==> src/rtl/count_monitor_display.sv <==
// count_monitor_display
// Watches a 4-bit loadable up-counter and classifies each transition.
// A transition can be a normal increment, a 15->0 wrap, a load or an
// anomalous jump. The block keeps a saturating wrap count and scans a
// two-digit seven-segment display: digit0 shows the live count and
// digit1 shows the wrap count.
module count_monitor_display #(
  parameter int unsigned REFRESH_DIV = 4,
  parameter int unsigned OVF_WIDTH   = 4
) (
  input  logic                 clk_i,
  input  logic                 reset_i,
  input  logic [3:0]           qin_i,
  input  logic                 sel_i,
  output logic [6:0]           seg_o,
  output logic [1:0]           an_o,
  output logic                 wrap_o,
  output logic                 jump_o,
  output logic [OVF_WIDTH-1:0] ovf_count_o,
  output logic                 ovf_sat_o
);

  localparam logic [15:0] REF_LAST = 16'(REFRESH_DIV - 1);

  logic [3:0]           q_prev_q;
  logic                 sel_d_q;
  logic                 valid_q;
  logic [15:0]          ref_q, ref_d;
  logic                 digit_q, digit_d;
  logic [6:0]           seg_q, seg_d;
  logic [1:0]           an_q, an_d;
  logic                 wrap_q, wrap_d;
  logic                 jump_q, jump_d;
  logic [OVF_WIDTH-1:0] ovf_count_q, ovf_count_d;
  logic                 ovf_sat_q, ovf_sat_d;
  logic [3:0]           q_inc;
  logic [3:0]           disp_nib;
  logic                 ref_last;

  // Segment pattern {g,f,e,d,c,b,a} for one hex digit.
  function automatic logic [6:0] hex7(input logic [3:0] v);
    logic [6:0] s;
    case (v)
      4'h0: s = 7'h3F;
      4'h1: s = 7'h06;
      4'h2: s = 7'h5B;
      4'h3: s = 7'h4F;
      4'h4: s = 7'h66;
      4'h5: s = 7'h6D;
      4'h6: s = 7'h7D;
      4'h7: s = 7'h07;
      4'h8: s = 7'h7F;
      4'h9: s = 7'h6F;
      4'hA: s = 7'h77;
      4'hB: s = 7'h7C;
      4'hC: s = 7'h39;
      4'hD: s = 7'h5E;
      4'hE: s = 7'h79;
      default: s = 7'h71;
    endcase
    return s;
  endfunction

  // Transition classification, wrap counting and display scan next-state.
  always_comb begin
    q_inc       = q_prev_q + 4'd1;
    // A load on the previous edge explains any value change, so a load
    // blocks both pulses. A 15->0 wrap equals prev+1, so it never jumps.
    wrap_d      = valid_q && !sel_d_q && (q_prev_q == 4'hF) && (qin_i == 4'h0);
    jump_d      = valid_q && !sel_d_q && (qin_i != q_inc);
    ovf_count_d = ovf_count_q;
    ovf_sat_d   = ovf_sat_q;
    if (wrap_d) begin
      if (ovf_count_q == '1) ovf_sat_d = 1'b1;
      else                   ovf_count_d = ovf_count_q + 1'b1;
    end
    ref_last = (ref_q == REF_LAST);
    ref_d    = ref_last ? 16'd0 : ref_q + 16'd1;
    digit_d  = digit_q ^ ref_last;
    // an and seg come from the same digit_q, so they always name the same digit.
    an_d     = digit_q ? 2'b10 : 2'b01;
    disp_nib = digit_q ? 4'(ovf_count_q) : qin_i;
    seg_d    = hex7(disp_nib);
  end

  // All state updates. Reset wins over any transition seen in the same cycle.
  always_ff @(posedge clk_i) begin
    if (reset_i) begin
      q_prev_q    <= 4'h0;
      sel_d_q     <= 1'b0;
      valid_q     <= 1'b0;
      ref_q       <= 16'd0;
      digit_q     <= 1'b0;
      seg_q       <= 7'h00;
      an_q        <= 2'b00;
      wrap_q      <= 1'b0;
      jump_q      <= 1'b0;
      ovf_count_q <= '0;
      ovf_sat_q   <= 1'b0;
    end else begin
      q_prev_q    <= qin_i;
      sel_d_q     <= sel_i;
      valid_q     <= 1'b1;
      ref_q       <= ref_d;
      digit_q     <= digit_d;
      seg_q       <= seg_d;
      an_q        <= an_d;
      wrap_q      <= wrap_d;
      jump_q      <= jump_d;
      ovf_count_q <= ovf_count_d;
      ovf_sat_q   <= ovf_sat_d;
    end
  end

  assign seg_o       = seg_q;
  assign an_o        = an_q;
  assign wrap_o      = wrap_q;
  assign jump_o      = jump_q;
  assign ovf_count_o = ovf_count_q;
  assign ovf_sat_o   = ovf_sat_q;

endmodule

==> config.mk <==
export PLATFORM = asap7
export DESIGN_NAME = count_monitor_display
export DESIGN_NICKNAME = d
export VERILOG_FILES = /design/src/rtl/count_monitor_display.sv
export SDC_FILE = /design/constraint.sdc
export NUM_CORES = 1
export LEC_CHECK = 0
export ABC_AREA = 1
export BUFFER_PORTS_ARGS = -buffer_cell BUFx2_ASAP7_75t_R
export CORE_MARGIN = 0.5
export CORE_UTILIZATION = 55
export CORNER = BC
export DETAILED_ROUTE_END_ITERATION = 8
export PLACE_DENSITY = 0.76
export REMOVE_ABC_BUFFERS = 1
export SLEW_MARGIN = 10
export SYNTH_ARGS = -nofsm -noshare
export SYNTH_HDL_FRONTEND = slang
export SYNTH_SLANG_ARGS = --single-unit
==> constraint.sdc <==
# times in ps, capacitances in fF
create_clock -name clk_i -period 215 [get_ports clk_i]
set_clock_uncertainty 5 [all_clocks]
set_input_delay 21.5 -clock clk_i [delete_from_list [all_inputs] [get_ports clk_i]]
set_output_delay 21.5 -clock clk_i [all_outputs]
set_load 1 [all_outputs]
Yosys cells after proc, flatten, opt, wreduce, memory -nomap -nowiden
Memories as Yosys holds them, arrays and structs flattened. A register that Yosys moved wholly into a read port is not among the register bits.
Cells that the tools add are included.
{"block": "totals", "n_memories": 1, "elab_cells": 32, "register_bits": 32, "romBits": 112, "out_inout_bits": 16}
{"block": "classes", "add_sub_neg": 3, "muxes": 3, "n_reduce_logical": 9, "n_eq_ne": 4, "bitwise": 2}
{"memory": "(name not given)", "depth": 16, "word_bits": 7, "rd": 1, "rd_ports_with_merged_regs": 1, "wr": 0, "line": "43", "rtl": "case (v)"}
{"cell": "adder 16 x 1 -> 16 bit, second input constant", "n": 1}
{"cell": "equality test 16 x 2 -> 1 bit, second input constant", "n": 1}
{"cell": "adder 4 x 1 -> 4 bit, second input constant", "n": 2}
{"cell": "equality test 4 bit, second input constant", "n": 2}
{"cell": "logical AND 1 bit", "n": 4}
{"cell": "logical NOT 4 bit", "n": 1}
{"cell": "2-to-1 mux 4 bit", "n": 1}
{"cell": "!= test 4 bit", "n": 1}
{"cell": "AND reduction 2 bit", "n": 2}
{"cell": "2-to-1 mux 2 bit", "n": 1}
{"cell": "OR reduction 2 bit", "n": 1}
{"cell": "logical NOT 1 bit", "n": 1}
{"cell": "2-to-1 mux 1 bit", "n": 1}
{"cell": "inverter 1 bit", "n": 1}
{"cell": "XOR 1 bit", "n": 1}

Longest topological paths before layout
Gate-level depths: netlist of run 1.
{"block": "logic_depth", "word_depth": 5, "depth_mapped": 8, "depth_no_buf": 7}

Least setup slack after synthesis of run 1
No wires, ideal clock.
{"block": "synth_path", "path_type": "register -> register", "startpoint": "reg ref_q[2]", "endpoint": "reg ref_q[10]", "arrival_time_ps": 160.8, "path_stages_with_launch": 7, "required_time_ps": 194.9, "path_buffers": 0, "slack_ps": 34.1, "setup_ps": 15.1, "path_cell_list": "DFFHQNx1 > NOR2x1 > NAND2x2 > NOR2x2 > NAND2x1 > XNOR2x2 > NOR2x1"}
{"block": "synth_via", "elab_chain_cells": 2, "word_cells_on_any_way": 3, "cone_classes": "add/sub: 1; eq/ne: 1; reduce/logical: 1"}
{"element": "start, declared", "line": "28", "rtl": "logic [15:0] ref_q, ref_d;"}
{"element": "start signal, assigned", "line": "104", "rtl": "ref_q <= ref_d;"}
{"element": "branches (longest 2 deep; another with adder 16 x 1 -> 16 bit)"}
Several ways; the timed one is not identified.
A chain may end at the register's enable or synchronous reset.

Worst setup path in the final report of run 1
{"block": "layout_path", "startpoint": "reg ref_q[0]", "endpoint": "reg ref_q[15]"}
Same word-level chain as after synthesis.

==> results.md, run 1 <==
- CTS H-Tree Depth: 2
- Dpl cells: 348
- GRT Resource Usage Total: 0.0785
- Via count: 2066
- DRC: 0
- Routed wl M3: 233 um
- GR peak layer: M3
- Status: finished clean
- Largest net degree at the start of global routing: 15
- PD cells: 16100 nW/um^2
- Capturing point of the worst reg2reg path: ref_q[15]
- Hold buffers post-CTS: 8
- 1st-iter DRT viols: 13
- Top Ports: 23
- First-pass GRT wire length: 786 um
- Post-route cell area: 37.5 sq um
- Unrepaired setup endpoints after global routing: no
- Tightest Hold Check Type: input port to register
- Worst Hold End: q_prev_q[0]
- Row cnt: 28
- Hold_sp: qin_i[0]
- CP startpoint kind: register
- Sequential Area: 11.4 sq um
- RePlAce Congestion: 0.532
- Clock transition at the registers of the reported paths: 26 ps
- Clk buf depth: 2
- Mapped Area: 33.4 sq um
- Diodes inserted: 0
- Maximum vdd drop: 3.19 mV
- HPWL after DPL: 345 um
- CP cell instances: NOR2x2 -> NAND2x1 -> NOR2x1 -> AOI21x1 -> INVx1 -> AOI21x1
- Clock Latency Late Sink: 40 ps
- Num Clock Sinks: 39
- Crit path from: ref_q[0]
- Final std cells w/o fill: 364
- Post-synthesis cell count: 274
- WL final: 448 um
- Fill cell count: 313
- Crit Path Class: register to register
- Fin crit share: 0.888
- R2R cell count: 6
- Area grow syn2layout: 12.2%
- Top-area cell type share of the netlist area: 0.340
- Netlist cell types: 24
- M4 Resource Use GR: 0.0226
- Multi-input logic area: 19.3 sq um
- Crit end category: register
- CTS tree: done
- M3 GRT Util: 0.164
- CP max FO: 8
- TritonRoute pass-1 iters: 2
- Leakage: 21.5 nW
- Commonest cells post-synth: NOR2x1, NAND2x1, DFFHQNx1
- Relative slew slack: 0.758
- Via/cell ratio: 5.68
- Seq/Total Area, Yosys: 0.340
- Worst r2r src: ref_q[0]
- Ys async rst share: 0
- Crit path required time: 239 ps
- CORE AREA: 58.4 sq um
- Dominant synthesized flop cell: DFFHQNx1
- Die width: 8.79 um
- Worst reg-to-reg setup slack: 24 ps
- Hold-critical path depth: 3
- Initial Util: 0.572
- Critical path arrival: 215 ps
- Fin crit period: 191 ps
- Slew Viols, Final: 0
- Die height: 8.79 um
- Post-DR wirelength/cell: 1.23 um
- Most area-consuming cells after synthesis: DFFHQNx1, NOR2x1, NAND2x1, AOI21x1, OAI21x1
- Post-CTS sizing: 0
- Max Freq: 5240 MHz
- Vias in the first global route: 1921
- Nets: 314
- CP most frequent cell: AOI21x1
- Antenna viol nets, final: 0
- Top-count cell post-synth: NOR2x1
- Share of cells above drive strength 1: 0.253
- Synthesized flop and latch total: 39
- Post-synth top area cell: DFFHQNx1
- Fin util: 0.642
- Die area: 77.3 sq um
- Worst-Margin Slew: 77.4 ps
- TritonCTS buffer count: 5
- Synth Warn #: 1
- GRT overflow: 0
- Final Hold Viols: 0
- Max cap viols: 0
- M4 routed WL: 28 um
- Setup Buffers After CTS: 0
- Root Buffer: BUFx2
- GRT M2 Usage: 0.163
- Setup violators final: 0
- Number of port buffers: 22
- Area after DPL: 36.2 sq um
- Syn Area/Cell: 0.122 sq um
- CP max stage cell: DFFHQNx1
- WL M2: 169 um
- Worst path max stage delay: 51 ps
through the flow:
step | hold slack [ps] | setup WS, ps | power [mW] | TNS (ps)
global route | 4.96 | 15.5 | 0.620 | 0
finish | 6.22 | 24.0 | 0.603 | 0
CTS | 4.96 | 24.0 | 0.607 | 0
global placement | 30.2 | 26.1 | 0.446 | 0
floorplan | 11.2 | -6.71 | 0.417 | -9.59
detailed placement | 30.3 | 25.5 | 0.447 | 0
cell families (layout without fill, tap and decap cells):
family                 Yosys count  in the layout  synth area share
AND/OR/NAND/NOR                131            131             0.380
AO/OA/AOI/OAI                   49             49             0.164
buffers and inverters           48             82            0.0816
flip-flops                      39             39             0.340
XOR/XNOR                         7              7            0.0336
registers in the layout (all words and copies together) (netlist names):
name         cells
valid_q          1
q_prev_q         4
ovf_count_o      4
wrap_o           1
ref_q           16
an_o             2
seg_o            7
ovf_sat_o        1
jump_o           1
sel_d_q          1
digit_q          1
report_power, final:
| part | internal [mW] | total [mW] | switching, mW |
|---|---|---|---|
| combinational | 0.0554 | 0.141 | 0.0860 |
| sequential | 0.289 | 0.297 | 0.00768 |
| clock | 0.0746 | 0.165 | 0.0902 |
| total | 0.419 | 0.603 | 0.184 |
worst max path at each step:
stage                      endpoint
after CTS                  ref_q[9]
after global routing       ref_q[9]
after detailed placement  ref_q[10]
after global placement    ref_q[10]
final                     ref_q[15]
after floorplan            seg_o[3]
layer usage:
layer	up-vias	share of wire
M1	909	-
M2	1065	0.38
M3	70	0.52
M4	22	0.063
M5	0	0.036
M6	0	0
M7	-	0
critical path, delay by kind of cell (launching register included):
family | cells | cell delay [ps]
compound gates | 2 | 41
buf+inv | 1 | 31
flops | 1 | 51
simple gates | 3 | 51
area by class of cell:
| class | count | share of cell area |
|---|---|---|
| clock buffers | 8 | 0.0198 |
| inverters | 40 | 0.0474 |
| flip-flops and latches | 39 | 0.303 |
| repair buffers | 34 | 0.0708 |
| multi-input cells | 187 | 0.515 |
| well taps | 56 | 0.0435 |
cells in the final DEF, fill, tap and decap left out:
| cell | count |
|---|---|
| AND4x1 | 1 |
| INVx1 | 38 |
| XNOR2x2 | 2 |
| NOR2x1 | 50 |
| NOR3x2 | 1 |
| OR4x1 | 1 |
| NAND2x1 | 41 |
| AND2x2 | 15 |
| BUFx6f | 2 |
| NAND3x1 | 8 |
| DFFHQNx1 | 39 |
| NAND2x2 | 1 |
| AO21x1 | 5 |
| NOR2x2 | 4 |
| OA21x2 | 6 |
| INVx2 | 2 |
| NOR3x1 | 2 |
| BUFx12 | 1 |
| OAI21x1 | 18 |
| XOR2x2 | 5 |
| BUFx2 | 37 |
| AOI21x1 | 20 |
| AND3x1 | 7 |
| BUFx3 | 2 |
No activity file was read; power rests on OpenSTA's default activity.
==> run 2, diff against run 1 <==
--- a/config.mk
+++ b/config.mk
@@ -11,7 +11,7 @@
 export CORE_UTILIZATION = 55
 export CORNER = BC
 export DETAILED_ROUTE_END_ITERATION = 8
-export PLACE_DENSITY = 0.76
+export PLACE_DENSITY = 0.85
 export REMOVE_ABC_BUFFERS = 1
 export SLEW_MARGIN = 10
 export SYNTH_ARGS = -nofsm -noshare
==> run 2 against run 1 <==
  * Routed wire length decreased by 2.9%
  * Via count decreased by 0.63%
  * Global-route usage decreased by 0.10 points
  * Worst hold slack improved by 0.49 ps
  * Sequential power about the same
  * Setup slack got worse by 12 ps
  * Power about the same
  * Count of clock-buffer cells in the layout unchanged
  * Core utilization decreased by 0.075 points
  * Fmax decreased by 5.9%
  * Critical path type unchanged
  * Largest power group unchanged
  * Highest routed layer unchanged
==> results.md, run 2 (same netlist as run 1, synthesis figures left out) <==
- Slew Viols, Final: 0
- CORE AREA: 58.4 sq um
- CTS H-Tree Depth: 2
- Diodes inserted: 0
- CP max FO: 11
- Final std cells w/o fill: 364
- Nets: 314
- Max reg flops: 16
- Crit Path Class: register to register
- Root Buffer: BUFx2
- Max Freq: 4920 MHz
- GRT Resource Usage Total: 0.0775
- Unrepaired setup endpoints after global routing: no
- Post-route cell area: 37.5 sq um
- Clock transition at the registers of the reported paths: 26 ps
- Max cap viols: 0
- Via count: 2053
- Num Clock Sinks: 39
- Antenna viol nets, final: 0
- Worst reg-to-reg setup slack: 12 ps
- Fin crit period: 203 ps
- Crit end category: register
- Die width: 8.79 um
- WL final: 435 um
- Setup violators final: 0
- First-pass GRT wire length: 781 um
- Hold-critical path depth: 3
- Tightest Hold Check Type: input port to register
- Die area: 77.3 sq um
- Share of cells above drive strength 1: 0.253
- Number of port buffers: 22
- Maximum vdd drop: 3.62 mV
- Worst hold slack: 6.71 ps
- TritonCTS buffer count: 5
- Top Ports: 23
- Vias in the first global route: 1967
- Post-CTS sizing: 0
- Relative slew slack: 0.758
- PD cells: 16100 nW/um^2
- Die height: 8.79 um
- CP startpoint kind: register
- Post-DR wirelength/cell: 1.20 um
- CTS tree: done
- TritonRoute pass-1 iters: 2
- Area after DPL: 36.2 sq um
- Status: finished clean
- Area grow syn2layout: 12.1%
- DRC: 0
- Crit path required time: 241 ps
- Critical path arrival: 229 ps
- Row cnt: 28
- RePlAce Congestion: 0.519
- GRT overflow: 0
- Via/cell ratio: 5.64
- Largest net degree at the start of global routing: 13
- R2R cell count: 7
- 1st-iter DRT viols: 18
- HPWL after DPL: 345 um
- Worst-Margin Slew: 77.3 ps
- Clock Latency Late Sink: 38 ps
- Largest Register: ref_q
- Leakage: 21.5 nW
- Most frequent cells in the layout: NOR2x1, NAND2x1, DFFHQNx1, INVx1, BUFx2
- Most common cell after layout, fill and taps aside: NOR2x1
- Dpl cells: 349
- Fin crit share: 0.944
- Initial Util: 0.572
- Final Hold Viols: 0
- Clk buf depth: 2
==> run 2: changes by cell type in the layout (fill, tap and decap cells not counted) <==
cell    previous run  this run
BUFx6f             2         1
BUFx2             37        36
BUFx3              2         4
==> run 2: cell type report <==
class | instances | area, sq um
Fill cell | 302 | 20.9
Multi-Input combinational cell | 187 | 19.3
Sequential cell | 39 | 11.4
Timing Repair Buffer | 34 | 2.61
Inverter | 40 | 1.78
Tap cell | 56 | 1.63
Clock buffer | 8 | 0.744
==> run 2: worst paths after layout <==
check | from | to
worst max-delay path | digit_q | seg_o[3]
worst min-delay path | qin_i[0] | q_prev_q[0]
worst max register to register | digit_q | seg_o[3]
worst min register to register | ovf_sat_o | ovf_sat_o
==> run 2: power breakdown <==
part	switching, mW	total [mW]	internal, mW	leakage [nW]
Sequential	0.00866	0.298	0.289	6.31
Clock	0.0897	0.164	0.0747	0.533
Combinational	0.0852	0.140	0.0550	14.6
Total	0.184	0.603	0.419	21.5
==> run 2: critical path, cell delays in order (launching register included) <==
cell and delay, ps:
DFFHQNx1 55, BUFx6f 25, AND2x2 18, NOR2x1 29, NOR2x1 28, NOR2x1 13
NOR2x1 13, NOR2x2 8
==> run 2: timing repair <==
item	4_1_cts	5_1_grt
setup buffers	0	0
hold buffers	7	0
endpoints found under the setup margin	0	0
endpoints found under the hold margin	10	0
==> run 2: routing by layer <==
layer	vias to the layer above	wire (um)	track usage
M4	20	23	0.0215
M3	54	231	0.167
M5	0	15	0.0253
M1	909	-	-
M2	1070	165	0.160
M6	0	0	0
M7	-	0	0
==> run 2: metrics by stage <==
step	util	TNS [ps]	power, mW	worst slack [ps]
after CTS	0.642	0	0.606	12.8
after global routing	0.642	0	0.619	6.47
after global placement	0.620	0	0.446	15.7
after floorplan	-	-9.59	0.417	-6.71
after detailed placement	0.620	0	0.447	10.6
final	0.642	0	0.603	11.9
==> run 3, diff against run 2 <==
--- a/config.mk
+++ b/config.mk
@@ -7,6 +7,7 @@
 export LEC_CHECK = 0
 export ABC_AREA = 1
 export BUFFER_PORTS_ARGS = -buffer_cell BUFx2_ASAP7_75t_R
+export CORE_ASPECT_RATIO = 1.2
 export CORE_MARGIN = 0.5
 export CORE_UTILIZATION = 55
 export CORNER = BC
==> run 3 against run 2 <==
  * Cell count is 1.9% higher
  * Core utilization hardly changed
  * First-iteration DRC count is 61% lower
  * Design area is 1.4% higher
  * Routed wire length is 2.5% higher
  * Global-route usage is 0.11 points higher
  * Count of clock-buffer cells in the layout stayed put
  * Fmax is 6.5% higher
  * Die area hardly changed
  * Clock power is 34% higher
  * Critical path type unchanged
  * Highest routed layer unchanged
==> results.md, run 3 (same netlist as run 1, synthesis figures left out) <==
- Status: finished clean
- Most common cell after layout, fill and taps aside: NOR2x1
- CORE AREA: 59.2 sq um
- Clock Latency Late Sink: 40 ps
- Area after DPL: 36.4 sq um
- Maximum vdd drop: 4.74 mV
- Unrepaired setup endpoints after global routing: no
- Crit end category: register
- Top Ports: 23
- CP max stage cell: DFFHQNx1
- Via count: 2071
- Worst r2r src: ref_q[0]
- Die height: 9.54 um
- Area grow syn2layout: 13.7%
- WP buf/inv: 0
- Num Clock Sinks: 39
- Hold buffers post-CTS: 7
- Worst reg-to-reg setup slack: 24 ps
- Relative slew slack: 0.742
- Fin util: 0.641
- First-pass GRT wire length: 788 um
- TritonRoute pass-1 iters: 3
- Worst-Margin Slew: 82.7 ps
- CP max FO: 6
- Clock transition at the registers of the reported paths: 28 ps
- Critical path arrival: 216 ps
- CTS H-Tree Depth: 2
- Diodes inserted: 0
- Max Freq: 5240 MHz
- Max reg flops: 16
- Hold-critical path depth: 3
- Capturing point of the worst reg2reg path: ref_q[10]
- Post-CTS sizing: 0
- Slew Viols, Final: 0
- Combinational share of power: 0.212
- Pre-CTS WS: 24.4 ps
- Post-DR wirelength/cell: 1.20 um
- RePlAce Congestion: 0.504
- Root Buffer: BUFx2
- Row cnt: 31
- R2R cell count: 6
- Fin crit period: 191 ps
- Multi-input logic area: 19.3 sq um
- Setup Buffers After CTS: 0
- Sequential fraction of design power: 0.454
- Die area: 77.4 sq um
- Largest net degree at the start of global routing: 13
- DRC: 0
- CTS tree: done
- Slack of the critical path: 24.3 ps
- Power Internal: 0.470 mW
- Antenna viol nets, final: 0
- Largest Register: ref_q
- WL final: 446 um
- Tightest Hold Check Type: input port to register
- Hold_sp: reset_i
- Worst Hold End: ovf_count_o[2]
- GRT overflow: 0
- CP cell instances: NOR2x2 -> NAND2x2 -> NOR2x2 -> NAND2x1 -> XNOR2x2 -> NOR2x1
- Nets: 315
- Clk buf depth: 2
- NetSw: 0.188 mW
- Vias in the first global route: 1993
- Sw Share: 0.286
- Initial Util: 0.564
- Sequential Area: 11.4 sq um
- Via/cell ratio: 5.58
- Delay-heaviest family, CP: simple AND/OR/NAND/NOR gates
- Leakage: 21.8 nW
- Final Hold Viols: 0
- Share of total power in the clock network: 0.334
- TritonCTS buffer count: 5
- Die width: 8.12 um
- Max cap viols: 0
- Worst path max stage delay: 52 ps
- Crit Path Class: register to register
- 1st-iter DRT viols: 7
- CP startpoint kind: register
- Setup violators final: 0
- PD cells: 17300 nW/um^2
- Crit path required time: 240 ps
- Fin crit share: 0.887
- CP most frequent cell: NOR2x2
- Fill cell count: 319
- Most frequent cells in the layout: NOR2x1, NAND2x1, DFFHQNx1, INVx1, BUFx2
- HPWL after DPL: 346 um
- Share of cells above drive strength 1: 0.256
- Post-route cell area: 38.0 sq um
- GRT Resource Usage Total: 0.0786
- Number of port buffers: 22
## run 3: layout make-up
cell class / instances / share of cell area
multi-input combinational: 187 / 0.509
inverter: 40 / 0.0468
clock buffer: 8 / 0.0280
sequential: 39 / 0.299
tap: 62 / 0.0476
timing repair buffer: 35 / 0.0695
## run 3: worst max path at each step
stage | cells after the start | endpoint | startpoint
2_1_floorplan | 6 | seg_o[3] | digit_q
3_3_place_gp | 6 | ref_q[10] | ref_q[5]
3_5_place_dp | 7 | seg_o[3] | digit_q
4_1_cts | 6 | ref_q[10] | ref_q[0]
5_1_grt | 6 | ref_q[10] | ref_q[0]
6_report | 6 | ref_q[10] | ref_q[0]
## run 3: stage by stage
stage / power, mW / std cells / TNS [ps] / hold WS, ps
floorplan: 0.417 / 266 / -9.59 / 11.2
global placement: 0.446 / 356 / 0 / 30.2
detailed placement: 0.447 / 356 / 0 / 30.6
CTS: 0.661 / 371 / 0 / 2.97
global route: 0.675 / 371 / 0 / 3.31
finish: 0.658 / 371 / 0 / 3.06
## run 3: per-layer routing
metal  share of wire  up-vias  GRT usage  wire (um)
M1                 -      911          -          -
M2              0.37     1092      0.150        167
M3              0.55       49      0.180        246
M4             0.040       19     0.0202         18
M5             0.031        0     0.0284         14
M6                 0        0          0          0
M7                 0        -          0          0
## run 3: power by group through the flow
stage / Combinational (mW) / Sequential [mW] / Clock, mW
CTS: 0.140 / 0.299 / 0.221
detailed placement: 0.137 / 0.310 / 0
floorplan: 0.104 / 0.313 / 0
global placement: 0.136 / 0.309 / 0
finish: 0.139 / 0.299 / 0.220
global route: 0.147 / 0.300 / 0.229
## run 3: tightest hold or removal path, delay by kind of cell
| family | cells | cell delay (ps) |
|---|---|---|
| AOI/OAI and AO/OA | 1 | 8 |
| buffers and inverters | 2 | 30 |
